===== src/rtl/bus_pkg.sv =====
// Shared types and constants for the registered bus multiplexer.
package bus_pkg;

  typedef enum logic [1:0] {
    IDLE  = 2'd0,
    DRIVE = 2'd1,
    FAULT = 2'd2
  } bus_state_e;

  localparam int NUM_SRC_DEF = 24;
  localparam int DATA_W_DEF  = 32;

  localparam int PRIORITY_FAULT = 0;
  localparam int PRIORITY_LOW   = 1;

endpackage


===== src/rtl/onehot_encoder.sv =====
// Combinational decode of a source-enable vector: lowest set index, zero and multi-hot flags.
module onehot_encoder #(
  parameter int NUM_SRC = 24,
  parameter int SEL_W   = $clog2(NUM_SRC)
) (
  input  logic [NUM_SRC-1:0] en_i,
  output logic [SEL_W-1:0]   idx_o,
  output logic               zero_o,
  output logic               multi_o
);

  always_comb begin
    idx_o = '0;
    // Scan downward so the lowest set bit is the last one written.
    for (int i = NUM_SRC - 1; i >= 0; i--) begin
      if (en_i[i]) idx_o = SEL_W'(i);
    end
  end

  assign zero_o  = ~|en_i;
  // Clearing the lowest set bit leaves something only if two or more were set.
  assign multi_o = |(en_i & (en_i - NUM_SRC'(1)));

endmodule


===== src/rtl/bus_mux_reg.sv =====
// Registered one-hot bus multiplexer with conflict detection, fault FSM, stall and saturating conflict counter.
// Optional macro BUS_MUX_PARITY_EN adds a registered even-parity output bus_parity.
module bus_mux_reg
  import bus_pkg::*;
#(
  parameter int NUM_SRC       = NUM_SRC_DEF,
  parameter int DATA_W        = DATA_W_DEF,
  parameter int SEL_W         = $clog2(NUM_SRC),
  parameter int PRIORITY_MODE = PRIORITY_FAULT,
  parameter int CNT_W         = 8
) (
  input  logic                      clk,
  input  logic                      clr,
  input  logic [NUM_SRC-1:0]        src_en,
  input  logic [NUM_SRC*DATA_W-1:0] src_data,
  input  logic                      stall,
  input  logic                      err_clr,
  output logic [DATA_W-1:0]         bus_out,
  output logic                      bus_valid,
  output logic [SEL_W-1:0]          bus_src,
  output logic                      conflict,
  output logic                      conflict_sticky,
  output logic [CNT_W-1:0]          conflict_count
`ifdef BUS_MUX_PARITY_EN
  ,
  output logic                      bus_parity
`endif
);

  logic [SEL_W-1:0]  hot_idx;
  logic              hot_zero;
  logic              hot_multi;
  logic [DATA_W-1:0] words [NUM_SRC];
  logic [DATA_W-1:0] sel_word;

  bus_state_e        state_q, state_d;
  logic [DATA_W-1:0] bus_out_q, bus_out_d;
  logic              bus_valid_q, bus_valid_d;
  logic [SEL_W-1:0]  bus_src_q, bus_src_d;
  logic              conflict_q, conflict_d;
  logic              sticky_q, sticky_d;
  logic [CNT_W-1:0]  count_q, count_d;

  onehot_encoder #(
    .NUM_SRC (NUM_SRC),
    .SEL_W   (SEL_W)
  ) u_enc (
    .en_i    (src_en),
    .idx_o   (hot_idx),
    .zero_o  (hot_zero),
    .multi_o (hot_multi)
  );

  for (genvar g = 0; g < NUM_SRC; g++) begin : g_words
    assign words[g] = src_data[g*DATA_W +: DATA_W];
  end

  assign sel_word = words[hot_idx];

  always_comb begin
    state_d     = state_q;
    bus_out_d   = bus_out_q;
    bus_valid_d = bus_valid_q;
    bus_src_d   = bus_src_q;
    conflict_d  = 1'b0;
    sticky_d    = sticky_q;
    count_d     = count_q;

    if (!stall) begin
      case (state_q)
        IDLE, DRIVE: begin
          if (hot_zero) begin
            state_d     = IDLE;
            bus_valid_d = 1'b0;
          end else if (hot_multi && (PRIORITY_MODE == PRIORITY_FAULT)) begin
            state_d     = FAULT;
            bus_valid_d = 1'b0;
          end else begin
            state_d     = DRIVE;
            bus_out_d   = sel_word;
            bus_src_d   = hot_idx;
            bus_valid_d = 1'b1;
          end
        end
        FAULT: begin
          bus_valid_d = 1'b0;
          if (err_clr) state_d = IDLE;
        end
        default: begin
          state_d     = IDLE;
          bus_valid_d = 1'b0;
        end
      endcase

      // A new conflict outranks an acknowledge in the same cycle.
      if (hot_multi) begin
        conflict_d = 1'b1;
        sticky_d   = 1'b1;
        if (count_q != {CNT_W{1'b1}}) count_d = count_q + CNT_W'(1);
      end else if (err_clr) begin
        sticky_d = 1'b0;
      end
    end
  end

  always_ff @(posedge clk) begin
    if (clr) begin
      state_q     <= IDLE;
      bus_out_q   <= '0;
      bus_valid_q <= 1'b0;
      bus_src_q   <= '0;
      conflict_q  <= 1'b0;
      sticky_q    <= 1'b0;
      count_q     <= '0;
    end else begin
      state_q     <= state_d;
      bus_out_q   <= bus_out_d;
      bus_valid_q <= bus_valid_d;
      bus_src_q   <= bus_src_d;
      conflict_q  <= conflict_d;
      sticky_q    <= sticky_d;
      count_q     <= count_d;
    end
  end

  assign bus_out         = bus_out_q;
  assign bus_valid       = bus_valid_q;
  assign bus_src         = bus_src_q;
  assign conflict        = conflict_q;
  assign conflict_sticky = sticky_q;
  assign conflict_count  = count_q;

`ifdef BUS_MUX_PARITY_EN
  logic parity_q;

  // Parity follows whatever word bus_out is about to hold, so it loads and holds with it.
  always_ff @(posedge clk) begin
    if (clr) parity_q <= 1'b0;
    else     parity_q <= ^bus_out_d;
  end

  assign bus_parity = parity_q;
`endif

endmodule


===== config.mk =====
export PLATFORM = asap7
export DESIGN_NAME = bus_mux_reg
export DESIGN_NICKNAME = d
export VERILOG_FILES = /design/src/rtl/bus_pkg.sv /design/src/rtl/onehot_encoder.sv /design/src/rtl/bus_mux_reg.sv
export SDC_FILE = /design/constraint.sdc
export NUM_CORES = 1
export LEC_CHECK = 0
export ABC_AREA = 1
export BUFFER_PORTS_ARGS = -buffer_cell BUFx2_ASAP7_75t_R
export CAP_MARGIN = 5
export CORE_AREA = 1.2 1.2 27.4 27.6
export CORNER = TC
export CTS_CLUSTER_DIAMETER = 15
export DETAILED_ROUTE_END_ITERATION = 10
export DIE_AREA = 0 0 28.6 28.8
export GPL_TIMING_DRIVEN = 0
export SYNTH_ARGS = -nofsm -noshare
export SYNTH_HDL_FRONTEND = slang
export SYNTH_SLANG_ARGS = --single-unit
export TNS_END_PERCENT = 5

===== constraint.sdc =====
# times in ps, capacitances in fF
create_clock -name clk -period 430 [get_ports clk]
set_input_delay 0 -clock clk [delete_from_list [all_inputs] [get_ports clk]]
set_output_delay 0 -clock clk [all_outputs]
set_load 3 [all_outputs]

; ---- Yosys cells after proc, flatten, opt, wreduce, memory -nomap -nowiden
; Cells that the tools add are included.
[word_totals]
wordCells = 65
regBits = 50
output_inout_bits = 48
[classes]
n_mux = 37
reduce_logical = 10
addsub = 2
order_cmp = 1
eq_ne = 4
bitwise_logic = 4
[op_table]
columns = op, n
row1 = binary-select mux 32 bit (select 5 bit), 1
row2 = 2-to-1 mux 5 bit, 24
row3 = 2-to-1 mux 32 bit, 2
row4 = OR reduction 24 bit, 2
row5 = bitwise AND 24 bit, 1
row6 = subtractor 24 x 1 -> 24 bit (second input constant), 1
row7 = adder 8 x 1 -> 8 bit (second input constant), 1
row8 = inequality test 8 bit (second input constant), 1
row9 = >= comparator 6 bit (second input constant), 1
row10 = 2-to-1 mux 1 bit, 6
row11 = 2-to-1 mux 2 bit, 3
row12 = inverter 5 -> 6 bit, 1
row13 = one-hot mux 2 bit (2 select lines), 1
row14 = AND reduction 2 bit, 2
row15 = AND reduction 4 bit, 1
row16 = OR reduction 2 bit, 2
row17 = AND reduction 3 bit, 1
row18 = equality test 2 x 1 -> 1 bit (second input constant), 1
row19 = equality test 2 bit (second input constant), 1
row20 = zero test 2 bit, 1
row21 = inequality test 2 bit (second input constant), 1
row22 = inverter 1 bit, 2
row23 = nonzero test 2 bit, 1

; ---- Longest topological paths before layout
; Gate-level depths: netlist of the first run.
[depth]
depth_word = 28
mapped_depth = 21

; ---- Cells and area by module
; From an unflattened synthesis of the first run, not the netlist that was laid out.
[hier_totals]
hier_cells = 1932
hier_area_um2 = 197.792
[by_module_without_submodules]
columns = mod, seq_area_each_um2, instances, cells_each, area_per_inst_um2
row1 = bus_mux_reg, 14.580, 1, 1833, 188.403
row2 = onehot_encoder, 0.000, 1, 99, 9.390

; ---- Worst setup path after synthesis of the first run
; Ideal clock, no wire load.
[synth_path]
kind = input -> register
from = in src_en[2]
to = reg bus_out_q[20] (netlist: bus_out[20])
setup_ps = 21.6
arrival_time_ps = 345.1
setup_slack_ps = 63.3
path_buffers = 2
path_stages = 17
path_cell_list = INVx1 > AND3x1 > BUFx6f > INVx3 > OR2x6 > INVx3 > AND3x1 > MAJx2 > AND4x2 > NAND2x2 > NOR2x2 > AND2x4 > BUFx6f > AOI21x1 > OAI21x1 > OAI21x1 > AOI21x1
[synth_between]
elab_chain_cells = 7
word_cells_on_any_way = 13
cone_classes = 1 x add/sub / 6 x mux / 3 x bitwise / 3 x reduce/logical
[synth_rtl]
columns = item, line
row1 = "start, declared", bus_mux_reg.sv:14  ; input logic [NUM_SRC-1:0] src_en,
row2 = "parallel branches: the longest is 7 deep, another holds subtractor 24 x 1 -> 24 bit", -
row3 = "end signal, assigned", bus_mux_reg.sv:117  ; bus_out_q <= bus_out_d;
row4 = "end, declared", bus_mux_reg.sv:37  ; logic [DATA_W-1:0] bus_out_q, bus_out_d;
; Several ways; the timed one is not identified. The select of a mux whose other input is x is not followed.
; A chain may end at the register's enable or synchronous reset.

; ---- Final worst setup path of the first run
[layout_path]
from = in src_en[23]
to = reg bus_out_q[1] (netlist: bus_out[1])
[layout_between]
elab_chain_cells = 28
word_cells_on_any_way = 34
cone_classes = 1 x add/sub / 27 x mux / 3 x bitwise / 3 x reduce/logical
[layout_rtl]
columns = item, line
row1 = 2-to-1 mux 5 bit (24 in series), onehot_encoder.sv:16  ; if (en_i[i]) idx_o = SEL_W'(i);
row2 = inverter 5 -> 6 bit (not written as such), bus_mux_reg.sv:58  ; assign sel_word = words[hot_idx];
row3 = binary-select mux 32 bit (select 5 bit), bus_mux_reg.sv:58
row4 = 2-to-1 mux 32 bit (not written as such) (2 in series), bus_mux_reg.sv:58
; Parallel ways exist; a longest one is shown, timed or not. The select of a mux whose other input is x is not followed.

==> results of run 1 <==
## cells in the mapped netlist, types with 2 or more instances
| library cell | n |
|---|---|
| NAND2x2 | 3 |
| AND2x2 | 18 |
| AOI21x1 | 251 |
| OA22x2 | 2 |
| INVx1 | 89 |
| BUFx3 | 28 |
| NAND2x1 | 170 |
| AND3x1 | 268 |
| INVx3 | 4 |
| BUFx4f | 2 |
| NOR2x1 | 88 |
| BUFx2 | 165 |
| INVx2 | 3 |
| BUFx6f | 5 |
| AND2x4 | 2 |
| AO221x1 | 8 |
| BUFx5 | 2 |
| OA21x2 | 129 |
| AO21x1 | 391 |
| NOR2x2 | 2 |
| NAND3x1 | 19 |
| AO22x1 | 4 |
| OA211x2 | 7 |
| OAI21x1 | 186 |
| OR3x1 | 30 |
| DFFHQNx1 | 50 |
## routing by layer
metal	GRT usage (%)	vias to the layer above	wire length (um)
M7	0	-	0
M6	0	0	6
M5	7.46	6	943
M4	9.40	549	1880
M3	32.8	2286	5470
M2	36.9	12600	4420
M1	-	8596	-
## power breakdown
part,leakage (nW),switching (mW),internal (mW)
Combinational,221,0.311,0.267
Sequential,11.0,0.000771,0.138
Clock,1.40,0.0521,0.0424
## repair_timing
action	4_1_cts	5_1_grt
endpoints found under the setup margin	0	15
endpoints found under the hold margin	16	0
hold buffers	27	0
resized for setup	0	15
## flip-flops by register name, indices dropped and copies added (netlist names)
name	flops
conflict	1
bus_src	5
conflict_sticky	1
conflict_count	8
bus_valid	1
bus_out	32
state_q	2
## logic make-up (layout without fill, tap and decap cells)
kind of cell | count (synthesis) | after routing
fa+ha+maj | 1 | 1
simple gates | 603 | 603
buf+inv | 300 | 1176
compound gates | 982 | 982
flops | 50 | 50
## per-stage QoR
step	hold slack [ps]	total power, mW	cell area [um2]	setup WS, ps	utilization (%)
floorplan	21.9	0.488	191	63.3	-
global placement	38.7	0.711	260	-45.4	38.0
detailed placement	38.7	0.713	260	-45.2	38.0
CTS	1.34	0.805	263	3.29	38.4
global route	0.582	0.833	263	-3.43	38.5
finish	2.56	0.812	263	5.60	38.5
## worst paths after layout
| check | from | endpoint | slack (ps) | cells past startpoint |
|---|---|---|---|---|
| worst max-delay path | src_en[23] | bus_out[1] | 6 | 22 |
| worst min register to register | conflict_count[3] | conflict_count[3] | 64 | 2 |
| worst max register to register | state_q[1] | bus_out[3] | 139 | 10 |
| worst min-delay path | src_data[558] | bus_out[14] | 3 | 5 |
## worst max-delay path: stages
cell and delay, ps:
BUFx2 19, INVx1 18, OAI21x1 14, AOI21x1 14
OAI21x1 11, AOI21x1 14, OAI21x1 12, AOI21x1 15
OAI21x1 12, AOI21x1 15, OAI21x1 12, AOI21x1 15
OAI21x1 33, NAND2x1 40, BUFx3 40, BUFx2 54
NAND2x1 21, AO21x1 27, NOR2x1 15, OAI21x1 12
AOI21x1 14, BUFx2 20
## area by class of cell
type / count / area (um2) / area share [%]
plain buffers: 204 / 16.3 / 6.21
repair buffers: 869 / 63.4 / 24.1
inverters: 96 / 4.36 / 1.66
clock buffers: 5 / 0.875 / 0.332
well taps: 243 / 7.09 / 2.69
clock inverters: 2 / 0.175 / 0.0665
multi-input cells: 1586 / 157 / 59.4
flip-flops and latches: 50 / 14.6 / 5.54
==> reports/qor.csv, run 1 <==
stage,metric,value,unit
layout,"commonest non-fill, non-tap cell in the layout",BUFx2,
synthesis,main flop type after synthesis,DFFHQNx1,
synthesis,Synth Register Bits,50,
floorplanning,die span in x,28.6,um
global_route,number of global-route vias before repair,21500,
layout,synth-to-layout area growth,37.5,%
sta,fin. max-slew vios,0,
synthesis,async set or reset register ratio after synthesis,0,%
clock_tree,CTS Buf Count,5,
floorplanning,I/O pins,844,
setup_path,crit path capture type,flop,
synthesis,top cell type's share of synthesized area,17.9,%
synthesis,area share of and/or/nand/nor cells after synthesis,28.6,%
sta,"Setup violations, final",0,
clock_tree,clock insertion delay at the later pin of the skew report,52,ps
floorplanning,overall die area,824,um2
layout,most frequent cells in the layout,"BUFx2 (1,025), AO21x1 (391), AND3x1 (268)",
pwr,Peak VDD IR,1.59,mV
sta,Tcrit/Tclk final,98.7,%
setup_path,Worst setup SP type,input port,
sta,minimum clock period after layout,424,ps
synthesis,synthesized cell area,191,um2
placement,I/O Buffers,842,
route,Total Routed Length,12700,um
route,TritonRoute pass-1 iters,4,
clock_tree,htree depth,2,
synthesis,sequential area share after synthesis,7.61,%
clock_tree,Max Root-Sink Buffers,2,
sta,FMAX,2.36,GHz
sta,setup TNS,0,ps
synthesis,syn nets,2732,
setup_path,WP data arrival,464,ps
setup_path,kind of critical path,in2reg,
placement,Inst Count DP,3021,
floorplanning,die height,28.8,um
layout,Non-Filler Instances,3055,
pwr,power per cell area,3080,nW/um2
floorplanning,core area,685,um2
synthesis,complex-gate fraction of the synthesized area,53.1,%
global_route,largest net degree at the start of global routing,16,
setup_path,CP Max Fanout,10,
clock_tree,clk slew on worst S/H paths,21,ps
setup_path,Worst Path Required,469,ps
sta,final hold vios,0,
layout,ant diodes,0,
synthesis,Synth area leader,AO21x1,
synthesis,yosys warns,1,
synthesis,main combinational cell family by area after synthesis,compound AO/OA/AOI/OAI gates,
run_status,status,completed,
synthesis,dominant cells by area after synthesis,"AO21x1 (18%), AOI21x1 (15%), AND3x1 (12%)",
synthesis,XOR/XNOR Fraction of Synth Area,0,%
placement,HPWL after DPL,10900,um
sta,Worst-Margin Slew,140,ps
clock_tree,Root Driver,BUFx8,
route,initial DRC count,352,
pwr,P_leak,234,nW
global_route,global route overflow,0,
route,Vias/cell,7.87,
route,post-route antenna net violation count,0,
clock_tree,Setup Buffers After CTS,0,
layout,Fillers,4001,
route,Remaining DRCs,0,
synthesis,Syn Area/Cell,0.0989,um2
global_route,GRT Resource Usage Total,17.6,%
floorplanning,row count,97,
sta,skew final,3.91,ps
layout,Final nets,3608,
synthesis,Yosys cell types,36,
clock_tree,CTS tree,done,
min_path,worst hold path class,in2reg,
synthesis,synthesized-area fraction occupied by adder cells,0.0685,%
sta,Slew HR,56.1,%
clock_tree,clk sinks,50,
floorplanning,Initial Util,28.0,%
layout,share of cells above drive strength 1,44.6,%
synthesis,cells after synthesis,1936,
route,Vias,24000,
placement,Placer Congestion,0.657,
global_route,first-pass GRT wire length,16500,um
sta,RSZ-0062 raised after global routing,yes,
job,max-cap violation count,0,
route,WL/cell,4.16,um
Note: power is estimated with default switching activity, not from simulation.
==> inputs of run 2 (changes only) <==
--- a/config.mk
+++ b/config.mk
@@ -13,6 +13,7 @@
 export CTS_CLUSTER_DIAMETER = 15
 export DETAILED_ROUTE_END_ITERATION = 10
 export DIE_AREA = 0 0 28.6 28.8
+export GPL_ROUTABILITY_DRIVEN = 1
 export GPL_TIMING_DRIVEN = 0
 export SYNTH_ARGS = -nofsm -noshare
 export SYNTH_HDL_FRONTEND = slang
==> constraint.sdc (replaced) <==
# times in ps, capacitances in fF
create_clock -name clk -period 447 [get_ports clk]
set_input_delay 0 -clock clk [delete_from_list [all_inputs] [get_ports clk]]
set_output_delay 0 -clock clk [all_outputs]
set_load 3 [all_outputs]
==> run 2 against run 1 <==
  * Critical path depth increased by 1
  * Critical endpoint is now bus_out[12]
  * Die area unchanged
  * Register-to-register slack improved by 17 ps
  * Largest cell class unchanged
  * Hold slack improved by 1.2 ps
  * Largest power group unchanged
  * Highest routed layer is now M7
  * Final area decreased by 0.13%
==> reports/qor.csv, run 2 (synthesized netlist as in run 1, its figures left out) <==
stage,metric,value,unit,change
min_path,min-delay src,src_data[558],,unchanged
setup_path,crit-path max cell delay,45,ps,was 54 ps
setup_path,worst path buffer plus inverter count,7,,was 5
layout,area occupied by multi-input gates,157,um2,unchanged
sta,Slew HR,54.6,%,was 56.1%
setup_path,WP data arrival,478,ps,was 464 ps
clock_tree,CTS tree,done,,unchanged
clock_tree,clock insertion delay at the later pin of the skew report,52,ps,about the same
layout,most frequent cells in the layout,"BUFx2 (1,030), AO21x1 (391), AND3x1 (268)",,"was BUFx2 (1,025), AO21x1 (391), AND3x1 (268)"
setup_path,kind of critical path,in2reg,,unchanged
sta,RSZ-0062 raised after global routing,yes,,unchanged
layout,number of flip-flops in the largest register,32,,unchanged
clock_tree,Max Root-Sink Buffers,2,,unchanged
pwr,Final Power,779,uW,was 812 uW
sta,final hold vios,0,,unchanged
setup_path,crit path capture type,flop,,unchanged
route,Vias/cell,7.85,,was 7.87
global_route,largest net degree at the start of global routing,16,,unchanged
route,Remaining DRCs,0,,unchanged
clock_tree,clk sinks,50,,unchanged
layout,post-route core utilization,38.4,%,was 38.5%
setup_path,CP Max Fanout,10,,unchanged
layout,synth-to-layout area growth,37.3,%,was 37.5%
route,Total Routed Length,12700,um,about the same
placement,I/O Buffers,842,,unchanged
clock_tree,Root Driver,BUFx8,,unchanged
pwr,Combinational Power Share,71.2,%,about the same
sta,"Setup violations, final",0,,unchanged
clock_tree,CTS Buf Count,5,,unchanged
min_path,hold path endpoint,bus_out[14],,unchanged
setup_path,worst-path cell chain,"BUFx2, INVx1, OAI21x1, AOI21x1, OAI21x1, AOI21x1, OAI21x1, AOI21x1, OAI21x1, AOI21x1, OAI21x1, AOI21x1, OAI21x1, NAND2x1, BUFx3, BUFx3, BUFx3, OAI21x1, NAND2x1, OAI21x1, BUFx2, AOI21x1, BUFx2",,"was BUFx2, INVx1, OAI21x1, AOI21x1, OAI21x1, AOI21x1, OAI21x1, AOI21x1, OAI21x1, AOI21x1, OAI21x1, AOI21x1, OAI21x1, NAND2x1, BUFx3, BUFx2, NAND2x1, AO21x1, NOR2x1, OAI21x1, AOI21x1, BUFx2"
route,TritonRoute pass-1 iters,4,,unchanged
pwr,sequential share of power,17.2,%,was 17.1%
setup_path,Worst setup SP type,input port,,unchanged
layout,Fillers,3998,,"was 4,001"
route,WL/cell,4.16,um,about the same
setup_path,cell mode on critical path,OAI21x1,,unchanged
route,post-route antenna net violation count,0,,unchanged
layout,"commonest non-fill, non-tap cell in the layout",BUFx2,,unchanged
pwr,P_leak,233,nW,was 234 nW
pwr,power per cell area,2960,nW/um2,was 3080 nW/um2
clock_tree,clk slew on worst S/H paths,20,ps,was 21 ps
layout,ant diodes,0,,unchanged
pwr,NetSw,349,uW,was 364 uW
sta,fin. max-slew vios,0,,unchanged
layout,final instance area,263,um2,about the same
floorplanning,core area,685,um2,unchanged
sta,Worst-Margin Slew,145,ps,was 140 ps
sta,skew final,3.43,ps,was 3.91 ps
global_route,number of global-route vias before repair,21400,,"was 21,500"
layout,share of cells above drive strength 1,44.6,%,about the same
sta,minimum clock period after layout,437,ps,
setup_path,Worst Path Required,487,ps,was 469 ps
pwr,Int Power,430,uW,was 448 uW
floorplanning,row count,97,,unchanged
global_route,GRT Resource Usage Total,17.6,%,about the same
pwr,switching share of power,44.8,%,about the same
layout,register area,14.6,um2,unchanged
clock_tree,Setup Buffers After CTS,0,,unchanged
clock_tree,htree depth,2,,unchanged
floorplanning,die height,28.8,um,unchanged
layout,Final nets,3607,,"was 3,608"
floorplanning,die span in x,28.6,um,unchanged
run_status,status,completed,,unchanged
global_route,first-pass GRT wire length,16500,um,about the same
sta,Tcrit/Tclk final,97.8,%,
pwr,Peak VDD IR,1.52,mV,was 1.59 mV
setup_path,slowest CP cell,BUFx3,,was BUFx2
setup_path,reg2reg start,conflict_count[2],,was state_q[1]
placement,HPWL after DPL,10900,um,unchanged
floorplanning,overall die area,824,um2,unchanged
floorplanning,I/O pins,844,,unchanged
placement,dpl cell area,260,um2,unchanged
job,max-cap violation count,0,,unchanged
min_path,worst hold path class,in2reg,,unchanged
min_path,hold path depth,5,,unchanged
route,Vias,24000,,about the same
setup_path,Worst R2R End,conflict_count[4],,was bus_out[3]
placement,Placer Congestion,0.657,,unchanged
setup_path,Reg2Reg Depth,10,,unchanged
floorplanning,Initial Util,28.0,%,unchanged
route,initial DRC count,393,,was 352
global_route,global route overflow,0,,unchanged
pwr,Clock power frac,11.6,%,about the same
setup_path,Worst R2R Setup Slack,156,ps,was 139 ps
sta,FMAX,2.29,GHz,
setup_path,family with the most delay on the worst path,compound AO/OA/AOI/OAI gates,,unchanged
## run 2: cell count changes in the layout (fill, tap and decap cells not counted), sizes merged
| cell | change |
|---|---|
| BUF | -1 |
## run 2: metal layers
layer  vias up  track usage (%)  routed length (um)
M7           -                0                   3
M2       12500             37.0                4440
M1        8594                -                   -
M5           6             7.45                 941
M3        2274             32.8                5470
M4         564             9.26                1850
M6           2                0                   4
## run 2: power groups by stage
stage | combinational (mW) | sequential (mW) | clock [mW]
2_1_floorplan | 0.331 | 0.139 | 0
3_3_place_gp | 0.544 | 0.139 | 0
3_5_place_dp | 0.546 | 0.139 | 0
4_1_cts | 0.550 | 0.134 | 0.0901
5_1_grt | 0.573 | 0.134 | 0.0933
6_report | 0.555 | 0.134 | 0.0907
## run 2: timing repair
item | in CTS | in global routing
endpoints found under the hold margin | 16 | 0
setup endpoints to repair | 0 | 3
gates resized for setup | 0 | 3
hold buffers | 26 | 0
## run 2: worst max path at each step
stage / endpoint / start / slack [ps] / cells after the start
after floorplan: bus_out[20] / src_en[2] / 80 / 17
after detailed placement: bus_out[31] / src_en[23] / -28 / 22
after global routing: bus_out[12] / src_en[23] / -6 / 23
after CTS: bus_out[12] / src_en[22] / 12 / 22
final: bus_out[12] / src_en[23] / 10 / 23
after global placement: bus_out[23] / src_en[19] / -28 / 18
## run 2: cell type report
class / count / area share [%]
Inverter: 96 / 1.66
Multi-Input combinational cell: 1586 / 59.5
Timing Repair Buffer: 868 / 24.1
Sequential cell: 50 / 5.55
Tap cell: 243 / 2.69
Clock buffer: 5 / 0.333
Buffer: 204 / 6.12
Clock inverter: 2 / 0.0665
## run 2: stage by stage
stage	hold WS [ps]	setup slack [ps]	std cells	setup TNS, ps
detailed placement	38.7	-28.2	3021	-582
floorplan	21.9	80.3	1936	0
global route	1.66	-6.42	3054	-6.42
finish	3.74	9.71	3054	0
global placement	38.7	-28.4	3021	-497
CTS	1.34	11.6	3054	0
## run 2: tightest hold or removal path, stage by stage
cell	delay, ps
BUFx2	16
OAI21x1	13
AOI21x1	11
OAI21x1	20
AOI21x1	9
==> inputs of run 3 (changes only) <==
--- a/config.mk
+++ b/config.mk
@@ -6,13 +6,13 @@
 export NUM_CORES = 1
 export LEC_CHECK = 0
 export ABC_AREA = 1
-export BUFFER_PORTS_ARGS = -buffer_cell BUFx2_ASAP7_75t_R
 export CAP_MARGIN = 5
-export CORE_AREA = 1.2 1.2 27.4 27.6
+export CORE_AREA = 1.2 1.2 27.6 27.8
 export CORNER = TC
 export CTS_CLUSTER_DIAMETER = 15
 export DETAILED_ROUTE_END_ITERATION = 10
-export DIE_AREA = 0 0 28.6 28.8
+export DIE_AREA = 0 0 28.8 29
+export DONT_BUFFER_PORTS = 1
 export GPL_ROUTABILITY_DRIVEN = 1
 export GPL_TIMING_DRIVEN = 0
 export SYNTH_ARGS = -nofsm -noshare
==> run 3 against run 2 <==
  * Sequential power barely moved
  * Clock skew grew 0.58 ps
  * Count of clock-buffer cells in the layout is 1 higher
  * Die area rose by 1.4%
  * Power decreased by 14%
  * Critical endpoint is now bus_out[0]
  * Largest power group unchanged
==> reports/qor.csv, run 3 (synthesized netlist as in run 1, its figures left out) <==
stage,metric,value,unit,change
global_route,first-pass GRT wire length,16000,um,"was 16,500 um"
layout,post-route core utilization,30.1,%,was 38.4%
global_route,gr busiest metal,M2,,unchanged
setup_path,slowest CP cell,AND2x4,,was BUFx3
sta,Tcrit/Tclk final,97.3,%,was 97.8%
setup_path,Reg2Reg Depth,10,,unchanged
floorplanning,die height,29,um,was 28.8 um
floorplanning,row count,97,,unchanged
route,Vias/cell,9.41,,was 7.85
pwr,Final Power,672,uW,was 779 uW
run_status,status,completed,,unchanged
route,Total Routed Length,12600,um,"was 12,700 um"
floorplanning,die span in x,28.8,um,was 28.6 um
placement,HPWL after DPL,10900,um,about the same
layout,share of cells above drive strength 1,24.1,%,was 44.6%
global_route,largest net degree at the start of global routing,17,,was 16
setup_path,kind of critical path,in2reg,,unchanged
global_route,GRT Resource Usage Total,17.2,%,was 17.6%
floorplanning,core area,690,um2,was 685 um2
clock_tree,Setup Buffers After CTS,0,,unchanged
setup_path,crit-path max cell delay,35,ps,was 45 ps
sta,Slew HR,53.2,%,was 54.6%
global_route,global routing usage on M2,34.6,%,was 37.0%
sta,FMAX,2.30,GHz,was 2.29 GHz
sta,minimum clock period after layout,435,ps,was 437 ps
layout,register area,14.6,um2,unchanged
setup_path,Levels on crit path,21,,was 23
setup_path,CP Max Fanout,10,,unchanged
floorplanning,Initial Util,27.7,%,was 28.0%
layout,"commonest non-fill, non-tap cell in the layout",AO21x1,,was BUFx2
sta,skew final,4.01,ps,was 3.43 ps
route,Vias,21600,,"was 24,000"
sta,RSZ-0062 raised after global routing,yes,,unchanged
pwr,Peak VDD IR,1.87,mV,was 1.52 mV
setup_path,Worst Path Required,489,ps,was 487 ps
setup_path,family with the most delay on the worst path,buffers and inverters,,was compound AO/OA/AOI/OAI gates
sta,Hold WS,2.09,ps,was 3.74 ps
min_path,worst hold path class,in2reg,,unchanged
placement,I/O Buffers,0,,was 842
layout,Final nets,2846,,"was 3,607"
sta,setup TNS,0,ps,unchanged
min_path,hold path depth,5,,unchanged
clock_tree,Max Root-Sink Buffers,2,,unchanged
route,WL/cell,5.51,um,was 4.16 um
clock_tree,clk slew on worst S/H paths,26,ps,was 20 ps
global_route,global route overflow,0,,unchanged
layout,ant diodes,0,,unchanged
setup_path,crit path capture type,flop,,unchanged
route,Remaining DRCs,0,,unchanged
placement,Inst Count DP,2179,,"was 3,021"
pwr,P_leak,181,nW,was 233 nW
layout,synth-to-layout area growth,8.67,%,was 37.3%
layout,area occupied by multi-input gates,157,um2,about the same
sta,"Setup violations, final",0,,unchanged
route,TritonRoute pass-1 iters,4,,unchanged
layout,Fillers,3470,,"was 3,998"
layout,number of flip-flops in the largest register,32,,unchanged
clock_tree,htree depth,2,,unchanged
sta,final hold vios,0,,unchanged
floorplanning,overall die area,835,um2,was 824 um2
clock_tree,CTS tree,done,,unchanged
global_route,M4 usage,9.20,%,was 9.26%
setup_path,Worst setup SP type,input port,,unchanged
placement,Placer Congestion,0.656,,was 0.657
setup_path,worst path buffer plus inverter count,9,,was 7
route,initial DRC count,322,,was 393
job,max-cap violation count,0,,unchanged
route,post-route antenna net violation count,0,,unchanged
clock_tree,CTS Buf Count,5,,unchanged
clock_tree,Root Driver,BUFx8,,unchanged
layout,most frequent cells in the layout,"AO21x1 (391), BUFx2 (270), AND3x1 (268)",,"was BUFx2 (1,030), AO21x1 (391), AND3x1 (268)"
layout,Non-Filler Instances,2294,,"was 3,054"
global_route,M3 Usage GRT,32.9,%,was 32.8%
setup_path,WP data arrival,477,ps,was 478 ps
global_route,number of global-route vias before repair,18900,,"was 21,400"
setup_path,worst-path cell chain,"INVx1, NAND2x1, AO21x1, AO21x1, AO21x1, AO21x1, AO21x2, AND2x4, INVx3, BUFx3, BUFx4f, BUFx6f, OA21x2, OAI21x1, BUFx2, NAND3x1, BUFx2, AOI21x1, BUFx2, AOI21x1, BUFx2",,"was BUFx2, INVx1, OAI21x1, AOI21x1, OAI21x1, AOI21x1, OAI21x1, AOI21x1, OAI21x1, AOI21x1, OAI21x1, AOI21x1, OAI21x1, NAND2x1, BUFx3, BUFx3, BUFx3, OAI21x1, NAND2x1, OAI21x1, BUFx2, AOI21x1, BUFx2"
clock_tree,clk sinks,50,,unchanged
floorplanning,I/O pins,844,,unchanged
clock_tree,clock insertion delay at the later pin of the skew report,52,ps,about the same
sta,fin. max-slew vios,0,,unchanged
pwr,power per cell area,3230,nW/um2,was 2960 nW/um2
sta,Worst-Margin Slew,150,ps,was 145 ps
-- run 3: cell count changes in the layout (fill, tap and decap cells not counted), sizes merged --
cell / previous run / this run
BUF: 1077 / 317
CKINVDC: 0 / 1
INV: 98 / 97
-- run 3: routing by layer --
metal	up-vias	wire length, um
M2	11400	4180
M1	7073	-
M6	4	7
M3	2512	5520
M7	-	0
M4	617	1910
M5	4	1020
-- run 3: what timing repair did --
action / CTS / global route
setup endpoints to repair: 0 / 11
endpoints found under the hold margin: 34 / 0
resized for setup: 0 / 11
hold buffers: 107 / 0
-- run 3: worst reg2reg max path, stage by stage, from the launching register on --
cell and delay (ps):
DFFHQNx1 63, INVx1 32, AND3x1 34, AND3x1 31, AND2x2 23, INVx1 7, OA21x2 31, AND2x2 26
INVx1 12, OA21x2 22, OA21x2 21
-- run 3: layout make-up --
class / count / share of cell area [%]
Multi-Input combinational cell: 1586 / 75.2
Buffer: 204 / 7.83
Inverter: 96 / 2.10
Clock buffer: 6 / 0.476
Sequential cell: 50 / 7.01
Clock inverter: 2 / 0.189
Tap cell: 243 / 3.41
Timing Repair Buffer: 107 / 3.75
-- run 3: where the power goes --
group          total, mW  switching, mW  internal, mW
Combinational      0.441          0.265         0.176
Clock             0.0969         0.0518        0.0451
Sequential         0.134       0.000774         0.133
-- run 3: final timing paths --
| check | from | end | slack, ps |
|---|---|---|---|
| max | src_en[23] | bus_out[0] | 12 |
| min | src_data[400] | bus_out[16] | 2 |
| max reg2reg | conflict_count[2] | conflict_count[4] | 136 |
| min reg2reg | conflict_count[3] | conflict_count[3] | 65 |
-- run 3: through the flow --
stage	instance area (um2)	setup WS, ps
floorplan	191	80.3
finish	208	11.9
global placement	199	-8.63
detailed placement	199	-17.3
CTS	208	5.43
global route	208	-0.769
